[src/rtl/sram_b_stream_reader_if.sv]
// Bundles the command, SRAM and output-stream signals of the operand-B stream reader.
// The reader takes the slave modport; the sequencer/SRAM/consumer side takes master.
interface sram_b_stream_reader_if #(
  parameter int unsigned ADDR_W = 10,
  parameter int unsigned DATA_W = 8,
  parameter int unsigned LEN_W  = 11
);
  logic              cmd_valid;
  logic              cmd_ready;
  logic [ADDR_W-1:0] cmd_base;
  logic [LEN_W-1:0]  cmd_len;

  logic              mem_ce;
  logic              mem_we;
  logic [ADDR_W-1:0] mem_addr;
  logic [DATA_W-1:0] mem_din;
  logic [DATA_W-1:0] mem_dout;

  logic              out_valid;
  logic              out_ready;
  logic [DATA_W-1:0] out_data;
  logic              out_last;
  logic              done;

  modport slave (
    input  cmd_valid, cmd_base, cmd_len, mem_dout, out_ready,
    output cmd_ready, mem_ce, mem_we, mem_addr, mem_din, out_valid, out_data, out_last, done
  );

  modport master (
    output cmd_valid, cmd_base, cmd_len, mem_dout, out_ready,
    input  cmd_ready, mem_ce, mem_we, mem_addr, mem_din, out_valid, out_data, out_last, done
  );
endinterface

[src/rtl/sram_b_stream_reader.sv]
// Operand-B scratchpad reader: sequential wrapped reads from a 1-cycle SRAM, streamed out
// through a small skid FIFO so the read latency is hidden and backpressure is lossless.
module sram_b_stream_reader #(
  parameter int unsigned ADDR_W     = 10,
  parameter int unsigned DATA_W     = 8,
  parameter int unsigned LEN_W      = 11,
  parameter int unsigned FIFO_DEPTH = 2
) (
  input logic                  clk,
  input logic                  rst,
  sram_b_stream_reader_if.slave bus
);

  localparam int unsigned PtrW = (FIFO_DEPTH > 1) ? $clog2(FIFO_DEPTH) : 1;
  localparam int unsigned CntW = $clog2(FIFO_DEPTH + 1);

  typedef enum logic [1:0] {StIdle, StRun, StDone} state_e;

  state_e            state_q, state_d;
  logic [ADDR_W-1:0] base_q, addr_q;
  logic [LEN_W-1:0]  len_q, issued_q, beats_q;
  logic              inflight_q;

  logic [DATA_W-1:0] fifo_q [FIFO_DEPTH];
  logic [PtrW-1:0]   wptr_q, rptr_q;
  logic [CntW-1:0]   count_q;

  logic              pop, push, issue, out_valid, out_last, cmd_ready, done;
  logic [CntW:0]     occ;
  logic [ADDR_W-1:0] mem_addr;
  logic [DATA_W-1:0] out_data;

  function automatic logic [PtrW-1:0] ptr_inc(input logic [PtrW-1:0] p);
    return (p == PtrW'(FIFO_DEPTH - 1)) ? '0 : p + 1'b1;
  endfunction

  always_comb begin
    out_valid = (count_q != '0);
    out_data  = out_valid ? fifo_q[rptr_q] : '0;
    out_last  = out_valid && (beats_q == len_q - LEN_W'(1));
    pop       = out_valid & bus.out_ready;
    push      = inflight_q;
    // Entries already committed to the FIFO once the in-flight read lands, net of this pop.
    occ       = (CntW+1)'(count_q) + (CntW+1)'(inflight_q) - (CntW+1)'(pop);
    issue     = (state_q == StRun) && (issued_q < len_q) && (occ < (CntW+1)'(FIFO_DEPTH));
    mem_addr  = issue ? base_q + issued_q[ADDR_W-1:0] : addr_q;
  end

  always_comb begin
    state_d   = state_q;
    cmd_ready = 1'b0;
    done      = 1'b0;
    unique case (state_q)
      StIdle: begin
        cmd_ready = 1'b1;
        if (bus.cmd_valid) state_d = (bus.cmd_len == '0) ? StDone : StRun;
      end
      StRun:   if (pop && out_last) state_d = StDone;
      StDone: begin
        done    = 1'b1;
        state_d = StIdle;
      end
      default: state_d = StIdle;
    endcase
  end

  always_ff @(posedge clk) begin
    if (rst) begin
      state_q    <= StIdle;
      base_q     <= '0;
      addr_q     <= '0;
      len_q      <= '0;
      issued_q   <= '0;
      beats_q    <= '0;
      inflight_q <= 1'b0;
      wptr_q     <= '0;
      rptr_q     <= '0;
      count_q    <= '0;
      for (int i = 0; i < FIFO_DEPTH; i++) fifo_q[i] <= '0;
    end else begin
      state_q    <= state_d;
      inflight_q <= issue;
      if (issue) begin
        issued_q <= issued_q + LEN_W'(1);
        addr_q   <= mem_addr;
      end
      if (pop) beats_q <= beats_q + LEN_W'(1);
      if (state_q == StIdle && bus.cmd_valid) begin
        base_q   <= bus.cmd_base;
        len_q    <= bus.cmd_len;
        issued_q <= '0;
        beats_q  <= '0;
      end
      if (push) begin
        fifo_q[wptr_q] <= bus.mem_dout;
        wptr_q         <= ptr_inc(wptr_q);
      end
      if (pop) rptr_q <= ptr_inc(rptr_q);
      if (push && !pop)      count_q <= count_q + CntW'(1);
      else if (!push && pop) count_q <= count_q - CntW'(1);
    end
  end

  assign bus.cmd_ready = cmd_ready;
  assign bus.mem_ce    = issue;
  assign bus.mem_we    = 1'b0;
  assign bus.mem_addr  = mem_addr;
  assign bus.mem_din   = '0;
  assign bus.out_valid = out_valid;
  assign bus.out_data  = out_data;
  assign bus.out_last  = out_last;
  assign bus.done      = done;

`ifndef SYNTHESIS
  fifo_no_overflow: assert property (@(posedge clk) disable iff (rst)
    !(push && !pop && count_q == CntW'(FIFO_DEPTH)));
`endif

endmodule

[src/flat_wrapper.sv]
// flat-port wrapper written by rule: the top's interface ports become plain ports
module sram_b_stream_reader_flat 
#(
  parameter int unsigned ADDR_W     = 10,
  parameter int unsigned DATA_W     = 8,
  parameter int unsigned LEN_W      = 11,
  parameter int unsigned FIFO_DEPTH = 2
)
  (clk, rst, bus_cmd_valid, bus_cmd_base, bus_cmd_len, bus_mem_dout, bus_out_ready, bus_cmd_ready, bus_mem_ce, bus_mem_we, bus_mem_addr, bus_mem_din, bus_out_valid, bus_out_data, bus_out_last, bus_done);
  sram_b_stream_reader_if #(.ADDR_W(ADDR_W), .DATA_W(DATA_W), .LEN_W(LEN_W)) bus_i ();
  input logic clk;
  input logic rst;
  input wire logic [$bits(bus_i.cmd_valid)-1:0] bus_cmd_valid;
  input wire logic [$bits(bus_i.cmd_base)-1:0] bus_cmd_base;
  input wire logic [$bits(bus_i.cmd_len)-1:0] bus_cmd_len;
  input wire logic [$bits(bus_i.mem_dout)-1:0] bus_mem_dout;
  input wire logic [$bits(bus_i.out_ready)-1:0] bus_out_ready;
  output wire logic [$bits(bus_i.cmd_ready)-1:0] bus_cmd_ready;
  output wire logic [$bits(bus_i.mem_ce)-1:0] bus_mem_ce;
  output wire logic [$bits(bus_i.mem_we)-1:0] bus_mem_we;
  output wire logic [$bits(bus_i.mem_addr)-1:0] bus_mem_addr;
  output wire logic [$bits(bus_i.mem_din)-1:0] bus_mem_din;
  output wire logic [$bits(bus_i.out_valid)-1:0] bus_out_valid;
  output wire logic [$bits(bus_i.out_data)-1:0] bus_out_data;
  output wire logic [$bits(bus_i.out_last)-1:0] bus_out_last;
  output wire logic [$bits(bus_i.done)-1:0] bus_done;
  assign bus_i.cmd_valid = bus_cmd_valid;
  assign bus_i.cmd_base = bus_cmd_base;
  assign bus_i.cmd_len = bus_cmd_len;
  assign bus_i.mem_dout = bus_mem_dout;
  assign bus_i.out_ready = bus_out_ready;
  assign bus_cmd_ready = bus_i.cmd_ready;
  assign bus_mem_ce = bus_i.mem_ce;
  assign bus_mem_we = bus_i.mem_we;
  assign bus_mem_addr = bus_i.mem_addr;
  assign bus_mem_din = bus_i.mem_din;
  assign bus_out_valid = bus_i.out_valid;
  assign bus_out_data = bus_i.out_data;
  assign bus_out_last = bus_i.out_last;
  assign bus_done = bus_i.done;
  sram_b_stream_reader #(.ADDR_W(ADDR_W), .DATA_W(DATA_W), .LEN_W(LEN_W), .FIFO_DEPTH(FIFO_DEPTH)) u_core (.clk(clk), .rst(rst), .bus(bus_i));
endmodule
[config.mk]
export PLATFORM = ihp-sg13g2
export DESIGN_NAME = sram_b_stream_reader_flat
export DESIGN_NICKNAME = d
export VERILOG_FILES = /design/src/rtl/sram_b_stream_reader_if.sv /design/src/rtl/sram_b_stream_reader.sv /design/src/flat_wrapper.sv
export SDC_FILE = /design/constraint.sdc
export NUM_CORES = 1
export LEC_CHECK = 0
export ABC_AREA = 1
export BUFFER_PORTS_ARGS = -buffer_cell sg13g2_buf_4
export CORE_MARGIN = 25
export CORE_UTILIZATION = 62
export DETAILED_ROUTE_END_ITERATION = 10
export GPL_TIMING_DRIVEN = 0
export PLACE_DENSITY = 0.87
export SYNTH_ARGS = -nofsm -noshare
export SYNTH_HDL_FRONTEND = slang
export SYNTH_SLANG_ARGS = --single-unit
[constraint.sdc]
create_clock -name clk -period 3.2 [get_ports clk]
set_clock_uncertainty 0.15 [all_clocks]
set_input_delay 0 -clock clk [delete_from_list [all_inputs] [get_ports clk]]
set_output_delay 0 -clock clk [all_outputs]
set_load 0.03 [all_outputs]
After elaboration in Yosys (flattened, before gate mapping)

Memory sizes are Yosys's and may differ from the RTL's. A register that Yosys moved wholly into a read port is not among the register bits.
Index checks and enable logic that the tools add are counted.

Muxes and demuxes: 22
Add/sub/neg operators: 10
Magnitude comparators: 2
Bitwise logic cells: 1
Reduce and logical (&&, ||, !) cells: 16
Eq/ne operators: 5

Operators with widths:

| kind                                                       | count |
|---|---|
| adder 11 x 1 -> 11 bit, second input constant              | 2 |
| two-way mux 8 bit                                          | 2 |
| two-way mux 1 bit                                          | 13 |
| == test 11 bit                                             | 1 |
| logical NOT 11 bit                                         | 1 |
| less-than comparator 11 bit                                | 1 |
| subtractor 11 x 1 -> 11 bit, second input constant         | 1 |
| adder 10 bit                                               | 1 |
| two-way mux 10 bit                                         | 1 |
| two-way mux 2 bit                                          | 5 |
| OR reduction 8 bit                                         | 1 |
| logical AND 1 bit                                          | 7 |
| != test 2 bit, second input constant                       | 2 |
| case mux 2 bit (2 select lines)                            | 1 |
| nonzero test 2 bit                                         | 2 |
| adder 2 x 1 -> 3 bit                                       | 1 |
| less-than comparator 3 x 2 -> 1 bit, second input constant | 1 |
| subtractor 3 x 1 -> 3 bit                                  | 1 |
| adder 1 bit, second input constant                         | 2 |
| adder 2 x 1 -> 2 bit, second input constant                | 1 |
| == test 2 x 1 -> 1 bit, second input constant              | 1 |
| == test 2 bit, second input constant                       | 1 |
| logical NOT 1 bit                                          | 2 |
| logical NOT 2 bit                                          | 1 |
| other kinds (4)                                            | 4 |

Input port bits: 33
Bits in registers: 60
Memory bits (writable): 16
Logic and storage cells: 67
Memories: 1

Memories:

| name          | words | width | rd ports | clocked after Yosys merged registers in | wr ports | RTL line                   | RTL |
|---|---|---|---|---|---|---|---|
| u_core.fifo_q | 2     | 8     | 1        | 1                                       | 2        | sram_b_stream_reader.sv:24 | `logic [DATA_W-1:0] fifo_q [FIFO_DEPTH];` |

Longest topological paths before layout

Gate-level depths: netlist of run 1.

Depth after elaboration: 6
Mapped depth: 20
Depth with buffers taken out: 20

Worst setup path after synthesis of run 1

No wires, ideal clock.

Path kind: flip-flop to flip-flop
Start: reg u_core.count_q[0]
End: reg u_core.beats_q[10]
Arrival: 1.233 ns
Setup slack: 1.691 ns
Cell stages (with the launch flop): 21
Library setup time: 0.126 ns
Buffers on the path: 0
Cells stage by stage: dfrbpq_1 > nor2_2 > inv_4 > nand2_2 > nor2_2 > nand2_1 > inv_2 > nand2_2 > nor2_2 > nand2_1 > inv_2 > nand2_1 > inv_2 > nand2_1 > inv_2 > nand2_2 > nor2_2 > nand2_2 > inv_1 > nor2_1 > nor3_2

Cells in the longest elaborated chain, start to end: 2

Ends and longest elaborated chain:

| item                     | RTL line                    | RTL |
|---|---|---|
| start: declaration       | sram_b_stream_reader.sv:26  | `logic [CntW-1:0] count_q;` |
| start signal: assignment | sram_b_stream_reader.sv:99  | `if (push && !pop) count_q <= count_q + CntW'(1);` |
| start signal: assignment | sram_b_stream_reader.sv:100 | `else if (!push && pop) count_q <= count_q - CntW'(1);` |
| nonzero test 2 bit       | sram_b_stream_reader.sv:38  | `out_valid = (count_q != '0);` |
| bitwise AND 1 bit        | sram_b_stream_reader.sv:41  | `pop = out_valid & bus.out_ready;` |
| end signal: assignment   | sram_b_stream_reader.sv:87  | `if (pop) beats_q <= beats_q + LEN_W'(1);` |
| end: declaration         | sram_b_stream_reader.sv:21  | `logic [LEN_W-1:0] len_q, issued_q, beats_q;` |

No other way between the ends.
A chain may end at the register's enable or synchronous reset.

Worst setup path after layout of run 1

Start: reg u_core.len_q[0]
End: out bus_mem_addr[2]

Cells in the longest elaborated chain, start to end: 4

Ends and longest elaborated chain:

| item                           | RTL line                   | RTL |
|---|---|---|
| start: declaration             | sram_b_stream_reader.sv:21 |  |
| start signal: assignment       | sram_b_stream_reader.sv:90 | `len_q <= bus.cmd_len;` |
| less-than comparator 11 bit    | sram_b_stream_reader.sv:45 | `issue = (state_q == StRun) && (issued_q < len_q) && (occ < (CntW+1)'(FIFO_DEPTH));` |
| logical AND 1 bit (2 in a row) | sram_b_stream_reader.sv:45 |  |
| two-way mux 10 bit             | sram_b_stream_reader.sv:46 | `mem_addr = issue ? base_q + issued_q[ADDR_W-1:0] : addr_q;` |
| end: declaration               | flat_wrapper.sv:21         | `output wire logic [$bits(bus_i.mem_addr)-1:0] bus_mem_addr;` |

No other way between the ends.

==> metrics.yaml, run 1 <==
status: "finished, violations left"
violations: "max-fanout violations"
critPathKind: "reg -> out"
crit_path_end_kind: "output pin"
synthTopCellsByArea: "dfrbpq_1, o21ai_1, nand2_1"
max_slew.worst_pin.slew_ps: 390.2
powerDensity_nw_per_um2: 233.9
place.gp.congestion: 0.4960
hold_ws_ps: 87.31
cts_tree: "done"
via_per_inst: 5.622
grt_pass1_vias: 4221
drv_fanout: 1
path_max_fanout: 8
ir_worst_vdd_mv: 5.315
min_period_ps: 2119
area_growth_pct: 31.64
syn-cell-area_um2: 7816
setup_viol: 0
synth_top_area_frac: 0.4826
clockBufferDepth: 2
dieWidth_um: 162.3
grt_first_pass_wirelength_um: 27760
antenna_found_initial: 0
min_path_type: "in -> reg"
max_freq_mhz: 471.8
ios: 65
utilization: 0.8393
via_count: 4368
final_hold_viol_count: 0
hold_start: "bus_mem_dout[0]"
yosysMostFrequentCell: "inv_1"
syn_inst: 569
cts_setup_buffers: 0
initial_core_util: 0.6376
taps: 0
arrival_ps: 1970
yosysSeqAreaShare: 0.4826
yosysWarnings: 1
place_inst: 723
cts-buffers-inserted: 17
ctsRootBufferMaster: "buf_4"
critical_path.top_delay_family: "simple AND/OR/NAND/NOR gates"
rsz0062_at_grt: "false"
die_h_um: 162.3
yosys-top-cells-count: "inv_1, dfrbpq_1, nand2_1, o21ai_1, nor2_1"
crit_chain: "inv_1 -> o21ai_1 -> nand2_1 -> nand2_1 -> nand2_1 -> nand2_1 -> nand2_1 -> nand2_1 -> nand2_1 -> nand2_1 -> nand2_1 -> nand2_1 -> nand2_2 -> buf_2 -> buf_1 -> nand2b_1 -> o21ai_1 -> inv_1 -> buf_4"
crit_buf_inv: 5
drc_errors: 0
n_antenna_cell: 0
layout.nets: 809
drt_iter0_markers: 350
port_buffers: 54
drt-total-wl_um: 17400
grt-ovfl-total: 0
avgSynthCellArea_um2: 13.74
relSlewSlack: 0.8444
core_area_um2: 12260
cpMostUsedCell: "nand2_1"
htree_levels: 4
power_leakage_uw: 0.2039
cap_viol_max_count: 0
wl_per_cell_um: 22.39
fp.dieArea_um2: 26330
setup_tns_ps: 0
std_cell_rows: 29
dp_hpwl_um: 12730
cts.clk_slew.worst_paths_ps: 30
r2r-start: "u_core.len_q[0]"
grt_max_degree: 17
yosysTopAreaCell: "dfrbpq_1"
cp_slowest_stage_delay_ps: 230
ys_types: 29
critPathLaunch: "u_core.len_q[0]"
startpoint_type: "register"
grt_usage: 0.09345
clk_latency_ps: 330
first_pass_iters: 4
synth-seq-cells: 77
clock_sinks: 77
drive_above_1_share: 0.1210
ant_nets: 0
drv_slew: 0
finalNonFillerCells: 777
cp_slowest_cell: "dfrbpq_1"
required_ps: 3050
post-route-period-util: 0.6623
synth_ff_type: "dfrbpq_1"
==> cell usage in the layout (no fill, tap or decap), drive strengths merged, types with 6 or more instances in the layout <==
| cell | n |
|---|---|
| dlygate4sd3 | 34 |
| nor2b | 8 |
| a21oi | 44 |
| buf | 118 |
| xnor2 | 19 |
| tiehi | 77 |
| o21ai | 66 |
| nand2b | 12 |
| nand2 | 82 |
| dfrbpq | 77 |
| nand3 | 25 |
| nor3 | 20 |
| inv | 95 |
| a22oi | 7 |
| nor4 | 6 |
| tielo | 9 |
| nor2 | 68 |
==> kinds of logic after synthesis <==
| group | share of synthesized area |
|---|---|
| simple gates | 0.2358 |
| buf+inv | 0.09517 |
| compound gates | 0.1399 |
| flops | 0.4826 |
| xor+xnor | 0.04457 |
| other cells | 0.001857 |
==> worst register-to-register path: cells and delay by family, from the launching register on <==
family	cells	stage delay (ps)
AO/OA/AOI/OAI	1	120
buffers and inverters	3	400
flip-flops	1	230
AND/OR/NAND/NOR	14	830
==> repair_timing <==
item | in CTS | in global routing
hold endpoints to repair | 53 | 0
hold buffers | 34 | 0
gates resized for setup | 0 | 0
==> stage by stage <==
step | cell area (um2) | power [uW] | setup slack [ps]
after floorplan | 8426 | 1621 | 1691
after global placement | 9210 | 1731 | 1513
after detailed placement | 9326 | 1752 | 1378
after CTS | 10290 | 2409 | 1088
after global routing | 10290 | 2499 | 798.8
final | 10290 | 2407 | 1081
==> state kept, by name (all words and copies together) (netlist names), named ones only <==
register / flops
u_core.wptr_q: 1
u_core.rptr_q: 1
u_core.state_q: 2
u_core.beats_q: 11
u_core.base_q: 10
u_core.inflight_q: 1
u_core.issued_q: 11
u_core.len_q: 11
u_core.addr_q: 10
u_core.count_q: 2
u_core.fifo_q: 16
==> final timing paths <==
| check | slack, ps | endpoint | cells past startpoint |
|---|---|---|---|
| setup / recovery | 1080 | bus_mem_addr[2] | 19 |
| hold / removal | 90 | u_core.fifo_q[0][0] | 4 |
| setup reg to reg | 1340 | u_core.issued_q[1] | 18 |
| hold reg to reg | 140 | register | 1 |
==> area by class of cell <==
type | count | area, um2
Timing Repair Buffer | 104 | 1455
Clock buffer | 17 | 391.9
Buffer | 31 | 228.6
Tie cell | 86 | 624.2
Inverter | 92 | 515.3
Sequential cell | 77 | 3772
Fill cell | 436 | 1970
Clock inverter | 3 | 16.33
Multi-Input combinational cell | 367 | 3286
==> routing by layer <==
metal / global-route usage / wire [um] / vias up
Metal2: 0.2540 / 9112 / 1923
Metal4: 0.01176 / 1563 / 5
Metal1: - / - / 2203
Metal3: 0.1249 / 6678 / 237
Metal5: 0 / 43 / -
==> report_power, final <==
| part | switching, uW | total (uW) | internal (uW) |
|---|---|---|---|
| sequential | 23.7 | 1400 | 1370 |
| combinational | 228 | 382 | 155 |
| clock | 247 | 627 | 379 |
| total | 499 | 2410 | 1910 |
Power figures use the tool's default switching activity.
==> run 2, diff against run 1 <==
- CORE_UTILIZATION: 62 -> 52
- PLACE_DENSITY: 0.87 -> 0.78
- clock period: 3.2 -> 1.7 ns (I/O delays scaled with it)
==> metrics.yaml, run 2 (synthesized netlist as in run 1, its figures left out) <==
fillers: 636  # +46%
crit_chain: "inv_2 -> o21ai_1 -> nand2_1 -> nand2_1 -> nand2_1 -> nand2_2 -> nand2_2 -> nand2_2 -> nand2_2 -> nand2_2 -> nand2_2 -> nand2_2 -> nand2_2 -> buf_8 -> buf_16 -> o21ai_1 -> inv_1 -> buf_8"
status: "finished, violations left"
power.total_uw: 4719  # +96%
min_period_ps: 1909
cp_slowest_cell: "dfrbpq_2"
max_slew.worst_pin.slew_ps: 392.1  # +1.969 ps
grt_util_metal4: 0.003687  # -0.008069
metal2Wirelength_um: 9975  # +9.5%
power_leakage_uw: 0.3106  # +52%
fp.dieArea_um2: 29790  # +13%
cts.clk_slew.worst_paths_ps: 30  # about the same
whs_path_depth: 4  # unchanged
cap_viol_max_count: 0  # unchanged
grt_pass1_vias: 4403  # +4.3%
drc_errors: 0  # unchanged
largest_register: "u_core.fifo_q"
critical_path.top_delay_family: "simple AND/OR/NAND/NOR gates"
drt_iter0_markers: 244  # -30%
grt-ovfl-total: 0  # unchanged
core_area_um2: 14750  # +20%
top_usage_layer: "Metal2"
place_ws_ps: -131.3  # -1509 ps
htree_levels: 4  # unchanged
min_path_type: "in -> reg"
seqCellArea_um2: 3785  # +0.34%
cts-buffers-inserted: 17  # unchanged
r2r_cells: 13  # -5
grt_max_degree: 17  # unchanged
setup_ws_ps: -208.5  # -1289 ps
antenna_found_initial: 0  # unchanged
wl_metal4_um: 966  # -38%
die_h_um: 172.6  # +6.4%
required_ps: 1550  # -1500 ps
placed_cell_area_um2: 9326  # unchanged
utilization: 0.7580  # -0.08128
hold_start: "bus_mem_dout[5]"
startpoint_type: "register"
taps: 0  # unchanged
grt_first_pass_wirelength_um: 27970  # +0.75%
drv_fanout: 1  # unchanged
arrival_ps: 1760  # -210 ps
largest_reg_flops: 16  # unchanged
critPathKind: "reg -> out"
initial_core_util: 0.5300  # -0.1075
wl_per_cell_um: 21.45  # -4.2%
std_cell_rows: 32  # +10%
setup_viol: 11  # +11
powerDensity_nw_per_um2: 422.2  # +81%
dp_hpwl_um: 13020  # +2.3%
crit_buf_inv: 5  # unchanged
clockBufferDepth: 2  # unchanged
via_count: 4365  # -0.069%
mostFrequentLayoutCells: "buf_1, inv_1, tiehi"
crit_cells: 18  # -1
cts_tree: "done"
ios: 65  # unchanged
ir_worst_vdd_mv: 6.694  # +26%
max_freq_mhz: 524.0
clk_latency_ps: 330  # about the same
area_growth_pct: 43.01
dr_wl_metal3_um: 6950  # +4.1%
layout.nets: 866  # +7.0%
drive_above_1_share: 0.1906  # +0.06967
crit_path_end_kind: "output pin"
path_max_fanout: 8  # unchanged
final_hold_viol_count: 0  # unchanged
relSlewSlack: 0.8436  # about the same
fin_area_um2: 11180  # +8.6%
drv_slew: 0  # unchanged
dieWidth_um: 172.6  # +6.4%
critPathLaunch: "u_core.len_q[0]"
n_antenna_cell: 0  # unchanged
cp_slowest_stage_delay_ps: 190  # -40 ps
first_pass_iters: 4  # unchanged
final_common_cell: "buf_1"
grt_use_metal3: 0.1226  # -0.002283
ant_nets: 0  # unchanged
r2r-start: "u_core.len_q[1]"
via_per_inst: 5.234  # -6.9%
grt_usage: 0.08361  # -0.009843
ctsRootBufferMaster: "buf_4"
use_metal2: 0.2197  # -0.03428
cpMostUsedCell: "nand2_2"
clock_sinks: 77  # unchanged
port_buffers: 54  # unchanged
post-route-period-util: 1.123
rsz0062_at_grt: "true"
multi_input_area_um2: 3424  # +4.2%
drt-total-wl_um: 17890  # +2.8%
violations: "max-fanout violations, negative setup slack"
place.gp.congestion: 0.4813  # -3.0%
==> run 2: cell types whose count changed in the layout (fill, tap and decap cells not counted), sizes merged <==
cell / previous run / this run
buf: 118 / 173
dlygate4sd3: 34 / 36
==> run 2: area by class of cell <==
type                    count  share of cell area
inverters                  92             0.04788
repair buffers            162              0.1923
clock inverters             3            0.001461
tie cells                  86             0.05584
plain buffers              30             0.02256
flip-flops and latches     77              0.3386
clock buffers              17             0.03506
multi-input cells         367              0.3063
==> run 2: final timing paths <==
kind	end	slack, ps
max	bus_mem_addr[4]	-210
min reg2reg	u_core.rptr_q	140
max reg2reg	u_core.state_q[0]	10
min	u_core.fifo_q[0][5]	80
==> run 2: metal layers <==
metal	share of wire	up-vias
Metal4	0.054	0
Metal1	-	2311
Metal2	0.56	1907
Metal3	0.39	147
Metal5	0	-
==> run 2: power breakdown <==
group | internal [uW] | switching, uW
combinational | 424 | 468
clock | 714 | 482
sequential | 2590 | 41.2
total | 3730 | 992
==> run 2: stage by stage <==
stage	hold WS, ps	instances	TNS [ps]
5_1_grt	62.05	834	-4882
3_5_place_dp	45.46	723	-1616
2_1_floorplan	-25.76	653	0
6_report	78.63	834	-1854
4_1_cts	62.48	814	-1555
3_3_place_gp	40.69	707	-3.131
==> run 2: repair_timing <==
item | in CTS | in global routing
pin swaps | 22 | 17
gates cloned | 0 | 0
setup buffers | 35 | 25
setup endpoints to repair | 27 | 44
hold endpoints to repair | 53 | 0
hold buffers | 36 | 0
gates resized for setup | 44 | 46
==> run 2: worst min-delay path, cell delays in order <==
cell           delay, ps
dlygate4sd3_1        360
buf_4                 70
inv_1                 40
o21ai_1               60
